**config.mk**
```make
export PLATFORM = asap7
export DESIGN_NAME = knock_retard_ctrl_flat
export DESIGN_NICKNAME = d
export VERILOG_FILES = /design/src/rtl/knock_retard_if.sv /design/src/rtl/knock_retard_ctrl.sv /design/src/flat_wrapper.sv
export SDC_FILE = /design/constraint.sdc
export NUM_CORES = 1
export LEC_CHECK = 0
export ABC_AREA = 1
export BUFFER_PORTS_ARGS = -buffer_cell BUFx2_ASAP7_75t_R
export CAP_MARGIN = 25
export CORE_AREA = 2 2 11.5 11.7
export CORNER = BC
export CTS_CLUSTER_SIZE = 30
export DETAILED_ROUTE_END_ITERATION = 16
export DIE_AREA = 0 0 13.5 13.7
export PLACE_DENSITY = 0.79
export SLEW_MARGIN = 10
export SYNTH_ARGS = -nofsm -noshare
export SYNTH_HDL_FRONTEND = slang
export SYNTH_SLANG_ARGS = --single-unit
```
**constraint.sdc**
```tcl
# times in ps, capacitances in fF
create_clock -name clk -period 740 [get_ports clk]
set_input_delay 74 -clock clk [delete_from_list [all_inputs] [get_ports clk]]
set_output_delay 74 -clock clk [all_outputs]
set_load 2 [all_outputs]
```
**src/rtl/knock_retard_if.sv**
```systemverilog
// Knock retard control bus: knock sensor and tick inputs, retard and diagnostics outputs.
interface knock_retard_if #(
  parameter int unsigned RW    = 6,
  parameter int unsigned CNT_W = 16
);
  logic             knock_detected;
  logic             cycle_tick;
  logic             clear_count;
  logic [RW-1:0]    retard_deg;
  logic             knock_event;
  logic [CNT_W-1:0] knock_count;
  logic             retard_active;
  logic             at_max;

  modport master (
    output knock_detected, cycle_tick, clear_count,
    input  retard_deg, knock_event, knock_count, retard_active, at_max
  );

  modport slave (
    input  knock_detected, cycle_tick, clear_count,
    output retard_deg, knock_event, knock_count, retard_active, at_max
  );
endinterface

```
**src/rtl/knock_retard_ctrl.sv**
```systemverilog
// Confirms knocks per combustion window, steps ignition retard up on each confirmed
// knock and walks it back down after a quiet hold period.
module knock_retard_ctrl #(
  parameter int unsigned RW               = 6,
  parameter int unsigned MAX_RETARD       = 20,
  parameter int unsigned RETARD_STEP      = 2,
  parameter int unsigned RECOVER_STEP     = 1,
  parameter int unsigned MIN_KNOCK_CLKS   = 4,
  parameter int unsigned HOLD_CYCLES      = 8,
  parameter int unsigned RECOVER_INTERVAL = 4,
  parameter int unsigned CNT_W            = 16
) (
  input logic            clk,
  input logic            reset,
  knock_retard_if.slave  kr
);

  localparam int unsigned WW = 8;
  localparam int unsigned QW = 16;

  typedef enum logic [1:0] {S_NORMAL, S_HOLD, S_RECOVER} state_e;

  state_e           state_q, state_d;
  logic [WW-1:0]    win_cnt_q, win_cnt_d;
  logic [QW-1:0]    quiet_q, quiet_d;
  logic [RW-1:0]    retard_q, retard_d;
  logic [CNT_W-1:0] count_q, count_d;
  logic             event_q, event_d;
  logic             active_q, active_d;
  logic             at_max_q, at_max_d;

  logic [WW:0]      win_sum;
  logic             confirmed;
  logic [RW:0]      retard_up;
  logic [RW-1:0]    retard_dn;
  logic [QW-1:0]    quiet_inc;
  logic [CNT_W-1:0] count_base;

  always_ff @(posedge clk or negedge reset) begin
    if (!reset) begin
      state_q   <= S_NORMAL;
      win_cnt_q <= '0;
      quiet_q   <= '0;
      retard_q  <= '0;
      count_q   <= '0;
      event_q   <= 1'b0;
      active_q  <= 1'b0;
      at_max_q  <= 1'b0;
    end else begin
      state_q   <= state_d;
      win_cnt_q <= win_cnt_d;
      quiet_q   <= quiet_d;
      retard_q  <= retard_d;
      count_q   <= count_d;
      event_q   <= event_d;
      active_q  <= active_d;
      at_max_q  <= at_max_d;
    end
  end

  // The sample taken on the tick clock still belongs to the closing window.
  always_comb begin
    win_sum    = {1'b0, win_cnt_q} + (WW+1)'(kr.knock_detected);
    confirmed  = kr.cycle_tick && (win_sum >= (WW+1)'(MIN_KNOCK_CLKS));
    retard_up  = {1'b0, retard_q} + (RW+1)'(RETARD_STEP);
    retard_dn  = (retard_q > RW'(RECOVER_STEP)) ? (retard_q - RW'(RECOVER_STEP)) : '0;
    quiet_inc  = quiet_q + QW'(1);
    count_base = kr.clear_count ? '0 : count_q;
  end

  always_comb begin
    state_d   = state_q;
    win_cnt_d = win_cnt_q;
    quiet_d   = quiet_q;
    retard_d  = retard_q;
    count_d   = count_base;
    event_d   = 1'b0;

    if (kr.cycle_tick) begin
      win_cnt_d = '0;
    end else if (kr.knock_detected && (win_cnt_q != '1)) begin
      win_cnt_d = win_cnt_q + WW'(1);
    end

    if (confirmed) begin
      retard_d = (retard_up > (RW+1)'(MAX_RETARD)) ? RW'(MAX_RETARD) : retard_up[RW-1:0];
      state_d  = S_HOLD;
      quiet_d  = '0;
      event_d  = 1'b1;
      if (count_base != '1) count_d = count_base + CNT_W'(1);
    end else if (kr.cycle_tick) begin
      case (state_q)
        S_HOLD: begin
          if (quiet_inc == QW'(HOLD_CYCLES)) begin
            state_d = S_RECOVER;
            quiet_d = '0;
          end else begin
            quiet_d = quiet_inc;
          end
        end
        S_RECOVER: begin
          if (quiet_inc == QW'(RECOVER_INTERVAL)) begin
            retard_d = retard_dn;
            quiet_d  = '0;
            if (retard_dn == '0) state_d = S_NORMAL;
          end else begin
            quiet_d = quiet_inc;
          end
        end
        default: ;
      endcase
    end

    active_d = (state_d != S_NORMAL);
    at_max_d = (retard_d == RW'(MAX_RETARD));
  end

  assign kr.retard_deg    = retard_q;
  assign kr.knock_event   = event_q;
  assign kr.knock_count   = count_q;
  assign kr.retard_active = active_q;
  assign kr.at_max        = at_max_q;

endmodule

```
**src/flat_wrapper.sv**
```systemverilog
// flat-port wrapper written by rule: the top's interface ports become plain ports
module knock_retard_ctrl_flat 
#(
  parameter int unsigned RW               = 6,
  parameter int unsigned MAX_RETARD       = 20,
  parameter int unsigned RETARD_STEP      = 2,
  parameter int unsigned RECOVER_STEP     = 1,
  parameter int unsigned MIN_KNOCK_CLKS   = 4,
  parameter int unsigned HOLD_CYCLES      = 8,
  parameter int unsigned RECOVER_INTERVAL = 4,
  parameter int unsigned CNT_W            = 16
)
  (clk, reset, kr_knock_detected, kr_cycle_tick, kr_clear_count, kr_retard_deg, kr_knock_event, kr_knock_count, kr_retard_active, kr_at_max);
  knock_retard_if #(.RW(RW), .CNT_W(CNT_W)) kr_i ();
  input logic clk;
  input logic reset;
  input wire logic [$bits(kr_i.knock_detected)-1:0] kr_knock_detected;
  input wire logic [$bits(kr_i.cycle_tick)-1:0] kr_cycle_tick;
  input wire logic [$bits(kr_i.clear_count)-1:0] kr_clear_count;
  output wire logic [$bits(kr_i.retard_deg)-1:0] kr_retard_deg;
  output wire logic [$bits(kr_i.knock_event)-1:0] kr_knock_event;
  output wire logic [$bits(kr_i.knock_count)-1:0] kr_knock_count;
  output wire logic [$bits(kr_i.retard_active)-1:0] kr_retard_active;
  output wire logic [$bits(kr_i.at_max)-1:0] kr_at_max;
  assign kr_i.knock_detected = kr_knock_detected;
  assign kr_i.cycle_tick = kr_cycle_tick;
  assign kr_i.clear_count = kr_clear_count;
  assign kr_retard_deg = kr_i.retard_deg;
  assign kr_knock_event = kr_i.knock_event;
  assign kr_knock_count = kr_i.knock_count;
  assign kr_retard_active = kr_i.retard_active;
  assign kr_at_max = kr_i.at_max;
  knock_retard_ctrl #(.RW(RW), .MAX_RETARD(MAX_RETARD), .RETARD_STEP(RETARD_STEP), .RECOVER_STEP(RECOVER_STEP), .MIN_KNOCK_CLKS(MIN_KNOCK_CLKS), .HOLD_CYCLES(HOLD_CYCLES), .RECOVER_INTERVAL(RECOVER_INTERVAL), .CNT_W(CNT_W)) u_core (.clk(clk), .reset(reset), .kr(kr_i));
endmodule
```
-- Word level (Yosys, flattened, before mapping)
Cells that the tools add are included.
- register bits after elaboration: 51
- output and inout port bits: 25
- input bits: 5
- reduce and logical (&&, ||, !) cells: 8
- magnitude comparators: 3
- $add $sub $neg: 6
- equality and inequality tests: 7
- multiplexer cells: 23
- operators by type and width (kind ; count):
    $mux 16 ; 7
    $mux 6 ; 6
    $add 16x1->16 const B ; 2
    $pmux 16 s2 ; 1
    $eq 16x3->1 const B ; 1
    $eq 16x4->1 const B ; 1
    $mux 8 ; 2
    $ne 16x16->1 const B ; 1
    $mux 2 ; 5
    $add 8x1->9 ; 1
    $ge 9x3->1 const B ; 1
    $add 8x1->8 const B ; 1
    $ne 8x8->1 const B ; 1
    $add 6x2->7 const B ; 1
    $gt 7x5->1 const B ; 1
    $eq 6x5->1 const B ; 1
    $gt 6x1->1 const B ; 1
    $logic_not 6->1 ; 1
    $reduce_bool 2->1 ; 3
    $sub 6x1->6 const B ; 1
    $pmux 2 s2 ; 1
    $reduce_bool 3->1 ; 1
    $eq 2x1->1 const B ; 1
    $eq 2x2->1 const B ; 1
    3 further kinds ; 4

-- Longest topological paths before layout
Gate-level depths: netlist (run 1).
- depth in word-level cells: 9
- gate-level depth with buffers: 16
- gate-level depth less buffers: 15

-- Worst setup path after synthesis (run 1)
OpenSTA, ideal clock, no wires.
- path kind: in2reg
- start point: in kr_clear_count
- end point: reg u_core.count_q[13], in the netlist u_core.kr.knock_count[13]
- data arrival time: 287.3 ps
- setup slack: 438.0 ps
- cell stages on the path: 13
- data required time: 725.3 ps
- library setup time: 14.7 ps
- path buffers: 1
- cells stage by stage: BUFx4f -> INVx4 -> NAND2x1 -> NOR2x1 -> AND4x1 -> AND3x1 -> NAND2x1 -> AND4x1 -> NAND2x1 -> INVx1 -> NAND2x1 -> NOR2x1 -> XOR2x2
- word-level cells in the longest chain between the ends: 4
- RTL lines (what ; RTL line ; source):
    start: declaration ; flat_wrapper.sv:19 ; input wire logic [$bits(kr_i.clear_count)-1:0] kr_clear_count;
    $mux 16 * ; knock_retard_ctrl.sv:68 ; count_base = kr.clear_count ? '0 : count_q;
    $add 16x1->16 / $ne 16x16->1 (equally long branches) ; knock_retard_ctrl.sv:90 ; if (count_base != '1) count_d = count_base + CNT_W'(1);
    $mux 16 ; knock_retard_ctrl.sv:90 ;
    $mux 16 * ; knock_retard_ctrl.sv:85 ; if (confirmed) begin
    net u_core.count_d[13] ; knock_retard_ctrl.sv:27 ; logic [CNT_W-1:0] count_q, count_d;
    end signal: assignment ; knock_retard_ctrl.sv:54 ; count_q <= count_d;
    end: declaration ; knock_retard_ctrl.sv:27 ;
Mark *: on every way through the listed nets, which the timed path passes. The rest lies on a longest branch.
A chain may end at the register's enable or synchronous reset.

-- Worst setup path in the final report (run 1)
- start point: reg u_core.win_cnt_q[6]
- end point: reg u_core.count_q[13], in the netlist u_core.kr.knock_count[13]
- word-level cells in the longest chain between the ends: 4
- RTL lines (what ; RTL line ; source):
    start: declaration ; knock_retard_ctrl.sv:24 ; logic [WW-1:0] win_cnt_q, win_cnt_d;
    start signal: assignment ; knock_retard_ctrl.sv:51 ; win_cnt_q <= win_cnt_d;
    $add 8x1->9 ; knock_retard_ctrl.sv:63 ; win_sum = {1'b0, win_cnt_q} + (WW+1)'(kr.knock_detected);
    $ge 9x3->1 ; knock_retard_ctrl.sv:64 ; confirmed = kr.cycle_tick && (win_sum >= (WW+1)'(MIN_KNOCK_CLKS));
    $logic_and 1x1->1 ; knock_retard_ctrl.sv:64 ;
    $mux 16 ; knock_retard_ctrl.sv:85 ;
    net u_core.count_d[13] ; knock_retard_ctrl.sv:27 ;
The timed path passes the listed nets, and every way through them passes these cells.

==> metrics.cfg, run 1 <==
[status]
outcome = completed

[drt]
antenna_left = 0
wirelength_um = 858
vias_per_cell = 6.16
wl_per_cell_um = 1.57
wl_m3_um = 479
wl_m2_um = 308
drcViolationCount = 0
vias = 3361
first_pass_iters = 3
wl_m4_um = 55
drt_iter0_drc = 103

[die]
die_h_um = 13.7
dieArea_um2 = 185
io_pins = 30
num_rows = 35
initial_core_util_pct = 58.7
fp.coreArea_um2 = 88.8
die_w_um = 13.5

[timing]
fin_skew_ps = 6.56
finalSetupViolCount = 0
fin_crit_sh_pct = 43.0
worstMarginPinSlew_ps = 173
final_max_slew_viol_count = 0
period_minus_slack_ps = 318
hold_viol_final = 0
maxSlewHeadroom_pct = 46.1
fin_setup_tns_ps = 0
max_freq_ghz = 3.14
rsz0062_at_grt = false

[grt]
track_usage_pct = 5.76
grt_pass1_wl_um = 1460
grt_max_degree = 52
grt_pass1_vias = 3266
grt-ovfl-total = 0

[logic_synthesis]
synth_commonest_cells = INVx1, NOR2x1, DFFASRHQNx1
synthCells = 395
syn_area_um2 = 52.1
yosysMostFrequentCell = INVx1
synthDistinctLibCells = 37
async_flop_share_pct = 100
ys_seq_area_share_pct = 37.1
syn_avg_cell_area_um2 = 0.132
yosysTopAreaCell = DFFASRHQNx1
yosysTopAreaCellShare_pct = 37.1
ys.flop_type = DFFASRHQNx1
synth.ff_latch_count = 51
yosysWarningCount = 1
ys_top_cells_by_area = DFFASRHQNx1, NOR2x1, NAND2x1, INVx1, XOR2x2

[critical_path]
cp-endpoint = u_core.kr.knock_count[13]
rr_endpoint = u_core.kr.knock_count[13]
crit_path_max_fanout = 11
ff2ff_setup_slack_ps = 422
r2r_cells = 11
cp-end-kind = register
critPathLaunchType = register
required_ps = 771
r2r-start = u_core.win_cnt_q[6]
cp.arrival_ps = 350
timing_worst_setup_path_type = register to register
cp-startpoint = u_core.win_cnt_q[6]

[cts]
post_cts_hold_buffer_count = 0
cts_tree = done
cts_root_buffer = BUFx2
cts_buffer_depth = 2
cts.sinks = 51
cts_setup_buffers = 0
cts_resized = 0
h-tree-depth = 2
clk_latency_ps = 45
cts-buffers-inserted = 5
clk_pin_slew_ps = 40

[cells_and_area]
drive_above_1_share_pct = 23.3
post-route-util_pct = 66.4
finalNonFillerCells = 546
syn_to_final_growth_pct = 13.2
num_antenna_cells = 0
nets = 480

[hold_path]
hold_class = register to register

[place]
dp.final_hpwl_um = 680
port_buffers = 29
routabilityCongestion = 0.551
place_inst = 538

[job]
drv_cap = 0

[power]
p_int_mw = 0.200
comb_power_share_pct = 50.9
ir_drop_uv = 2100
swShare_pct = 48.6
clock_power_share_pct = 13.4
switchingPower_mw = 0.189
power.density_nw_per_um2 = 6590
power_mw = 0.389
p_seq_share_pct = 35.7
p_leak_nw = 28.8

==> metal layers <==
layer	track usage, %	part of all wire, %
M7	0	0
M4	1.62	6.4
M5	1.18	1.7
M6	0	0
M2	11.8	36
M3	13.0	56
==> through the flow <==
stage                     cell area [um2]  setup WS, ps  hold slack, ps
after floorplan                      54.3           438            38.0
after global placement               57.9           418            39.1
after CTS                            59.0           425            40.4
after detailed placement             57.9           411            39.3
after global routing                 59.0           410            39.7
final                                59.0           422            40.2
==> layout make-up <==
| class | instances | area [um2] |
|---|---|---|
| flip-flops and latches | 51 | 19.3 |
| clock buffers | 5 | 0.365 |
| tie cells | 51 | 2.23 |
| inverters | 75 | 3.38 |
| multi-input cells | 262 | 28.8 |
| fillers | 529 | 29.8 |
| well taps | 70 | 2.04 |
| clock inverters | 3 | 0.729 |
| repair buffers | 29 | 2.11 |
==> power groups by stage <==
stage | combinational [mW] | clock [mW] | sequential, mW
after floorplan | 0.181 | 0 | 0.137
after global placement | 0.197 | 0 | 0.141
after detailed placement | 0.198 | 0 | 0.142
after CTS | 0.199 | 0.0530 | 0.139
after global routing | 0.209 | 0.0561 | 0.141
final | 0.198 | 0.0520 | 0.139
==> cells in the final DEF (no fill, tap or decap), drive strengths merged, types with 3 or more instances in the layout <==
master,n
AND2,16
AND3,13
AND4,3
AND5,3
AO21,20
AOI21,17
AOI211,3
BUF,34
DFFASRHQN,51
INV,76
NAND2,51
NAND3,8
NOR2,69
NOR3,4
OA21,10
OAI21,10
OAI22,7
TIEHI,51
XOR2,16
==> how the worst min path moves through the flow <==
stage                                   start                  end  slack (ps)  cells after the start
after floorplan           u_core.win_cnt_q[5]  u_core.win_cnt_q[5]          38                      1
after global placement    u_core.win_cnt_q[5]  u_core.win_cnt_q[5]          39                      1
after detailed placement  u_core.win_cnt_q[5]  u_core.win_cnt_q[5]          39                      1
after CTS                 u_core.win_cnt_q[5]  u_core.win_cnt_q[5]          40                      1
after global routing            kr_cycle_tick  u_core.win_cnt_q[1]          40                      2
final                     u_core.win_cnt_q[5]  u_core.win_cnt_q[5]          40                      1
==> sequential cells by signal, summed over array words and instances (netlist names) <==
name,count
u_core.state_q,2
u_core.quiet_q,16
u_core.kr.retard_active,1
u_core.kr.knock_event,1
u_core.win_cnt_q,8
u_core.kr.knock_count,16
u_core.kr.retard_deg,6
u_core.kr.at_max,1
==> kinds of logic after synthesis <==
logic type	after synthesis	synth area share, %
other cells	1	0.0839
buf+inv	81	7.55
compound gates	73	15.8
flops	51	37.1
xor+xnor	18	5.54
simple gates	171	33.9
==> critical path, cell delays in order, from the launching register on <==
cell,delay (ps)
DFFASRHQNx1,50
INVx1,12
OR5x1,33
AO21x1,23
NAND2x2,22
INVx1,42
AND4x1,33
NAND2x1,16
INVx1,14
NAND2x1,16
NOR2x1,14
XOR2x2,26
(Power assumes the default switching activity.)
==> run 2: changes to the inputs <==
clock period = 300 ps   (was 740 ps; I/O delays follow)
==> metrics.cfg, run 2 (synthesized netlist as in run 1, its figures left out) <==
[critical_path]
cp-endpoint = u_core.kr.at_max
r2r-start = u_core.quiet_q[4]
timing_worst_setup_path_type = register to register
ff2ff_setup_slack_ps = 10  ; -411 ps
cp.depth = 14  ; +3
crit_path_max_fanout = 6  ; -5
required_ps = 331  ; -440 ps
rr_endpoint = u_core.kr.at_max
cp_slowest_cell = DFFASRHQNx1
r2r_cells = 14  ; +3
critical_path.top_delay_family = simple AND/OR/NAND/NOR gates
critPathLaunchType = register
slowest_delay_ps = 59  ; +9 ps
cp_num_buf_inv = 1  ; -2
cp-startpoint = u_core.quiet_q[4]
cp-end-kind = register
cp.arrival_ps = 321  ; -29 ps
crit_path_cell_trace = BUFx3, NOR2x1, NAND2x1, NOR2x2, XOR2x2, OAI21x1, NOR2x1, NAND3x1, NOR3x2, NAND2x1, OAI21x1, OAI21x1, NAND2x1, NOR2x2

[hold_path]
hold_class = primary input to asynchronous set/reset pin

[cells_and_area]
mostFrequentLayoutCell = INVx1
syn_to_final_growth_pct = 15.1
multi_input_area_um2 = 28.8  ; unchanged
nets = 492  ; +2.5%
regArea_um2 = 19.3  ; unchanged
num_antenna_cells = 0  ; unchanged
final_cell_mix = INVx1, NOR2x1, DFFASRHQNx1, TIEHIx1, NAND2x1
drive_above_1_share_pct = 25.2  ; +1.9 points
finalNonFillerCells = 558  ; +2.2%
n_fill_cell = 504  ; -4.7%

[drt]
antenna_left = 0  ; unchanged
wl_m2_um = 325  ; +5.5%
wl_m4_um = 57  ; +3.6%
drcViolationCount = 0  ; unchanged
vias = 3501  ; +4.2%
vias_per_cell = 6.27  ; +1.9%
drt_iter0_drc = 49  ; -52%
wirelength_um = 900  ; +4.9%
wl_per_cell_um = 1.61  ; +2.6%
first_pass_iters = 2  ; -1
wl_m3_um = 498  ; +4.0%

[grt]
use_m4_pct = 1.57  ; -0.043 points
track_usage_pct = 6.16  ; +0.40 points
busiest_layer = M3
grt_max_degree = 52  ; unchanged
grt-ovfl-total = 0  ; unchanged
use_m2_pct = 13.0  ; +1.2 points
m3_usage_pct = 13.6  ; +0.57 points
grt_pass1_wl_um = 1540  ; +5.3%
grt_pass1_vias = 3230  ; -1.1%

[die]
fp.coreArea_um2 = 88.8  ; unchanged
num_rows = 35  ; unchanged
io_pins = 30  ; unchanged
dieArea_um2 = 185  ; unchanged
initial_core_util_pct = 58.7  ; unchanged
die_w_um = 13.5  ; unchanged
die_h_um = 13.7  ; unchanged

[place]
port_buffers = 29  ; unchanged
routabilityCongestion = 0.547  ; -0.82%
dp.final_hpwl_um = 723  ; +6.2%
post-place-ws_ps = 17.9  ; -393 ps
place_inst = 547  ; +1.7%

[timing]
finalSetupViolCount = 0  ; unchanged
maxSlewHeadroom_pct = 45.6  ; -0.46 points
period_minus_slack_ps = 290  ; -28.5 ps
fin_skew_ps = 4.36  ; -2.20 ps
final_max_slew_viol_count = 0  ; unchanged
worstMarginPinSlew_ps = 174  ; +1.47 ps
fin_crit_sh_pct = 96.5  ; +54 points
fin_ws_ps = 10.5  ; -411 ps
hold_viol_final = 0  ; unchanged
max_freq_ghz = 3.45  ; +9.9%
hold_slack_ps = 8.63  ; -31.6 ps

[status]
outcome = completed

[job]
drv_cap = 0  ; unchanged

[cts]
clk_latency_ps = 44  ; about the same
cts-buffers-inserted = 5  ; unchanged
cts_root_buffer = BUFx2
cts_buffer_depth = 2  ; unchanged
cts_resized = 0  ; unchanged
clk_pin_slew_ps = 36  ; -3 ps
h-tree-depth = 2  ; unchanged
cts_tree = done
cts.sinks = 51  ; unchanged

[power]
power.density_nw_per_um2 = 16800  ; +150%
p_seq_share_pct = 33.2  ; -2.5 points
comb_power_share_pct = 52.5  ; +1.6 points
clock_power_share_pct = 14.3  ; +0.9 points
p_leak_nw = 30.2  ; +4.7%
swShare_pct = 47.1  ; -1.5 points
p_int_mw = 0.532  ; +170%
switchingPower_mw = 0.473  ; +150%
ir_drop_uv = 5350  ; +150%

[run 2: cell types whose count changed in the layout (fill, tap and decap cells not counted), sizes merged]
cell	delta
BUF	+13
CKINVDC	-1
[run 2: power groups by stage]
stage	sequential, mW	clock (mW)	combinational [mW]
final	0.333	0.144	0.527
after global routing	0.339	0.154	0.554
after CTS	0.335	0.145	0.521
after floorplan	0.337	0	0.447
after global placement	0.339	0	0.514
after detailed placement	0.341	0	0.519
[run 2: routing by layer]
metal / part of all wire [%] / vias to the layer above
M6: 0 / 0
M5: 2.0 / 0
M4: 6.3 / 30
M2: 36 / 1940
M3: 55 / 158
M1: - / 1373
M7: 0 / -
[run 2: area by class of cell]
type	count	share of cell area [%]
clock buffer	6	0.997
clock inverter	2	0.705
inverter	75	5.64
multi-input combinational	262	48.0
sequential	51	32.2
tap	70	3.40
tie	51	3.72
timing repair buffer	41	5.25
[run 2: worst min-delay path by stage]
stage | from | end | slack (ps) | cells after the start
2_1_floorplan | reset | u_core.kr.at_max | 13 | 0
3_3_place_gp | u_core.win_cnt_q[5] | u_core.win_cnt_q[5] | 40 | 1
3_5_place_dp | u_core.win_cnt_q[5] | u_core.win_cnt_q[5] | 41 | 1
4_1_cts | kr_cycle_tick | u_core.win_cnt_q[1] | 1 | 2
5_1_grt | kr_knock_detected | u_core.win_cnt_q[0] | 10 | 3
6_report | reset | u_core.win_cnt_q[2] | 9 | 1
[run 2: per-stage QoR]
stage | total power, mW | cell area, um2 | TNS [ps] | util (%)
after global placement | 0.853 | 58.7 | 0 | 66.1
after CTS | 1.00 | 59.7 | 0 | 67.2
after detailed placement | 0.860 | 58.7 | 0 | 66.1
after global routing | 1.05 | 60.0 | -0.0819 | 67.5
final | 1.00 | 60.0 | 0 | 67.5
after floorplan | 0.784 | 54.3 | 0 | -
[run 2: what timing repair did]
item,in CTS,in global routing
setup endpoints to repair,0,1
hold buffers,0,1
setup buffers,0,2
endpoints found under the hold margin,0,1
==> run 3: changes to the inputs <==
ABC_AREA = unset   (was 1)
CORE_AREA = 2 2 11.1 11.3   (was 2 2 11.5 11.7)
DIE_AREA = 0 0 13.1 13.3   (was 0 0 13.5 13.7)
==> metrics.cfg, run 3 <==
[critical_path]
timing_worst_setup_path_type = register to register
cp.arrival_ps = 324  ; +3 ps
slowest_delay_ps = 48  ; -11 ps
critPathLaunchType = register
crit_path_cell_trace = OR5x1, OR4x1, XNOR2x2, AND4x1, AND5x1, OA22x2, OA211x2, AND5x1
cp_slowest_cell = DFFASRHQNx1
cp_num_buf_inv = 0  ; -1
crit_path_max_fanout = 5  ; -1
required_ps = 331  ; about the same
cp_common_cell = AND5x1
ff2ff_setup_slack_ps = 7  ; -3 ps
critical_path.top_delay_family = simple AND/OR/NAND/NOR gates
cp-end-kind = register

[die]
fp.coreArea_um2 = 80.4  ; -9.5%
io_pins = 30  ; unchanged
die_h_um = 13.3  ; -2.9%
dieArea_um2 = 174  ; -5.8%
num_rows = 33  ; -5.7%
initial_core_util_pct = 58.6  ; -0.11 points
die_w_um = 13.1  ; -3.0%

[drt]
wl_m4_um = 76  ; +33%
wl_m2_um = 336  ; +3.4%
drt_iter0_drc = 85  ; +73%
wirelength_um = 861  ; -4.3%
drcViolationCount = 0  ; unchanged
first_pass_iters = 4  ; +2
vias = 3449  ; -1.5%
wl_per_cell_um = 1.69  ; +4.7%
vias_per_cell = 6.76  ; +7.8%
wl_m3_um = 431  ; -13%
antenna_left = 0  ; unchanged

[grt]
grt_pass1_vias = 3166  ; -2.0%
grt_pass1_wl_um = 1440  ; -6.6%
grt_max_degree = 52  ; unchanged
grt-ovfl-total = 0  ; unchanged
track_usage_pct = 6.14  ; -0.022 points

[logic_synthesis]
ys_top_cells_by_area = DFFASRHQNx1, OAI21x1, XNOR2x2, INVx1, AO21x1
synthCells = 350  ; -11%
synth_comb_area_leader = simple AND/OR/NAND/NOR gates
synth-compound-area-share_pct = 18.1  ; +2.3 points
yosysMostFrequentCell = DFFASRHQNx1
ys.flop_type = DFFASRHQNx1
async_flop_share_pct = 100  ; unchanged
synthAdderAreaFrac_pct = 0  ; unchanged
synth.ff_latch_count = 51  ; unchanged
syn_avg_cell_area_um2 = 0.134  ; +1.9%
syn_area_um2 = 47.1  ; -9.7%
synth-simple-area-share_pct = 26.8  ; -7.1 points
yosysWarningCount = 1  ; unchanged
yosysTopAreaCell = DFFASRHQNx1
synthDistinctLibCells = 30  ; -19%
synth-xor-area-share_pct = 6.13  ; +0.59 points
synth_commonest_cells = DFFASRHQNx1, INVx1, OAI21x1
yosysTopAreaCellShare_pct = 41.1  ; +4.0 points
ys_seq_area_share_pct = 41.1  ; +4.0 points

[cells_and_area]
design_area_um2 = 54.9  ; -8.5%
finalNonFillerCells = 510  ; -8.6%
final_cell_mix = DFFASRHQNx1, TIEHIx1, INVx1
post-route-util_pct = 68.3  ; +0.78 points
num_antenna_cells = 0  ; unchanged
drive_above_1_share_pct = 31.3  ; +6.1 points
syn_to_final_growth_pct = 16.6
nets = 448  ; -8.9%

[timing]
finalSetupViolCount = 0  ; unchanged
max_freq_ghz = 3.41  ; -1.1%
fin_setup_tns_ps = 0  ; unchanged
worstMarginPinSlew_ps = 180  ; +6.02 ps
rsz0062_at_grt = false
fin_skew_ps = 6.05  ; +1.68 ps
period_minus_slack_ps = 293  ; +3.36 ps
fin_crit_sh_pct = 97.6  ; +1.1 points
hold_viol_final = 0  ; unchanged
maxSlewHeadroom_pct = 43.7  ; -1.9 points
final_max_slew_viol_count = 0  ; unchanged

[power]
power.density_nw_per_um2 = 11200  ; -33%
ir_drop_uv = 4120  ; -23%
power_mw = 0.615  ; -39%
p_leak_nw = 29.1  ; -3.5%

[place]
routabilityCongestion = 0.542  ; -0.90%
dpl-instance-area_um2 = 53.9  ; -8.1%
port_buffers = 29  ; unchanged
place_inst = 501  ; -8.4%
dp.final_hpwl_um = 654  ; -9.5%

[cts]
cts.sinks = 51  ; unchanged
clk_latency_ps = 45  ; about the same
cts_root_buffer = BUFx2
cts_buffer_depth = 2  ; unchanged
cts_tree = done
clk_pin_slew_ps = 39  ; +3 ps
cts-buffers-inserted = 5  ; unchanged
h-tree-depth = 2  ; unchanged

[job]
drv_cap = 0  ; unchanged

[status]
outcome = completed

[hold_path]
hold_class = primary input to register

==> run 3: cell types whose count changed in the layout (fill, tap and decap cells not counted), moves of 13 or more <==
cell	delta
OR4x1	+13
NAND2x1	-30
INVx1	-21
OR3x1	+19
NOR2x1	-45
OR2x2	+14
==> run 3: layout make-up <==
type,instances,area [um2]
clock buffer,5,0.365
clock inverter,3,0.525
fill,440,25.5
inverter,51,2.25
multi-input combinational,230,24.0
sequential,51,19.3
tap,66,1.92
tie,51,2.23
timing repair buffer,53,4.26
==> run 3: cell families after synthesis <==
group | Yosys count
buf+inv | 68
simple gates | 133
compound gates | 79
other cells | 1
flops | 51
xor+xnor | 18
==> run 3: metrics by stage <==
stage          setup slack (ps)  hold slack, ps
6_report                   7.11            2.40
5_1_grt                    2.59            2.39
4_1_cts                    9.68            2.51
3_5_place_dp               16.1            45.3
3_3_place_gp               17.1            45.0
2_1_floorplan              3.49            13.1
==> run 3: timing repair <==
item                                   CTS  global route
setup buffers                            0             0
hold buffers                             1             0
endpoints found under the hold margin    3             0
resized for setup                        0             0
==> run 3: tightest hold or removal path: stages <==
cell,delay (ps)
BUFx2,12
INVx1,10
AOI211x1,13
==> run 3: path summary, 6_finish.rpt <==
kind,depth (start not counted),end,start
worst min-delay path,3,u_core.win_cnt_q[0],kr_knock_detected
min in group asynchronous,1,u_core.quiet_q[10],reset
worst max-delay path,8,u_core.kr.at_max,u_core.quiet_q[0]
worst max register to register,8,u_core.kr.at_max,u_core.quiet_q[0]
max in group asynchronous,1,u_core.kr.retard_deg[3],reset
worst min register to register,1,u_core.win_cnt_q[7],u_core.win_cnt_q[7]
==> run 3: metal layers <==
layer / track usage [%] / up-vias / share of wire [%]
M1: - / 1335 / -
M2: 14.7 / 1897 / 39
M6: 0 / 0 / 0
M3: 12.5 / 194 / 50
M4: 1.44 / 23 / 8.8
M5: 1.20 / 0 / 2.0
M7: 0 / - / 0
==> run 3: power breakdown <==
part / switching (mW) / internal, mW / total [mW]
Combinational: 0.120 / 0.119 / 0.239
Clock: 0.0955 / 0.0334 / 0.129
Sequential: 0.0323 / 0.215 / 0.247
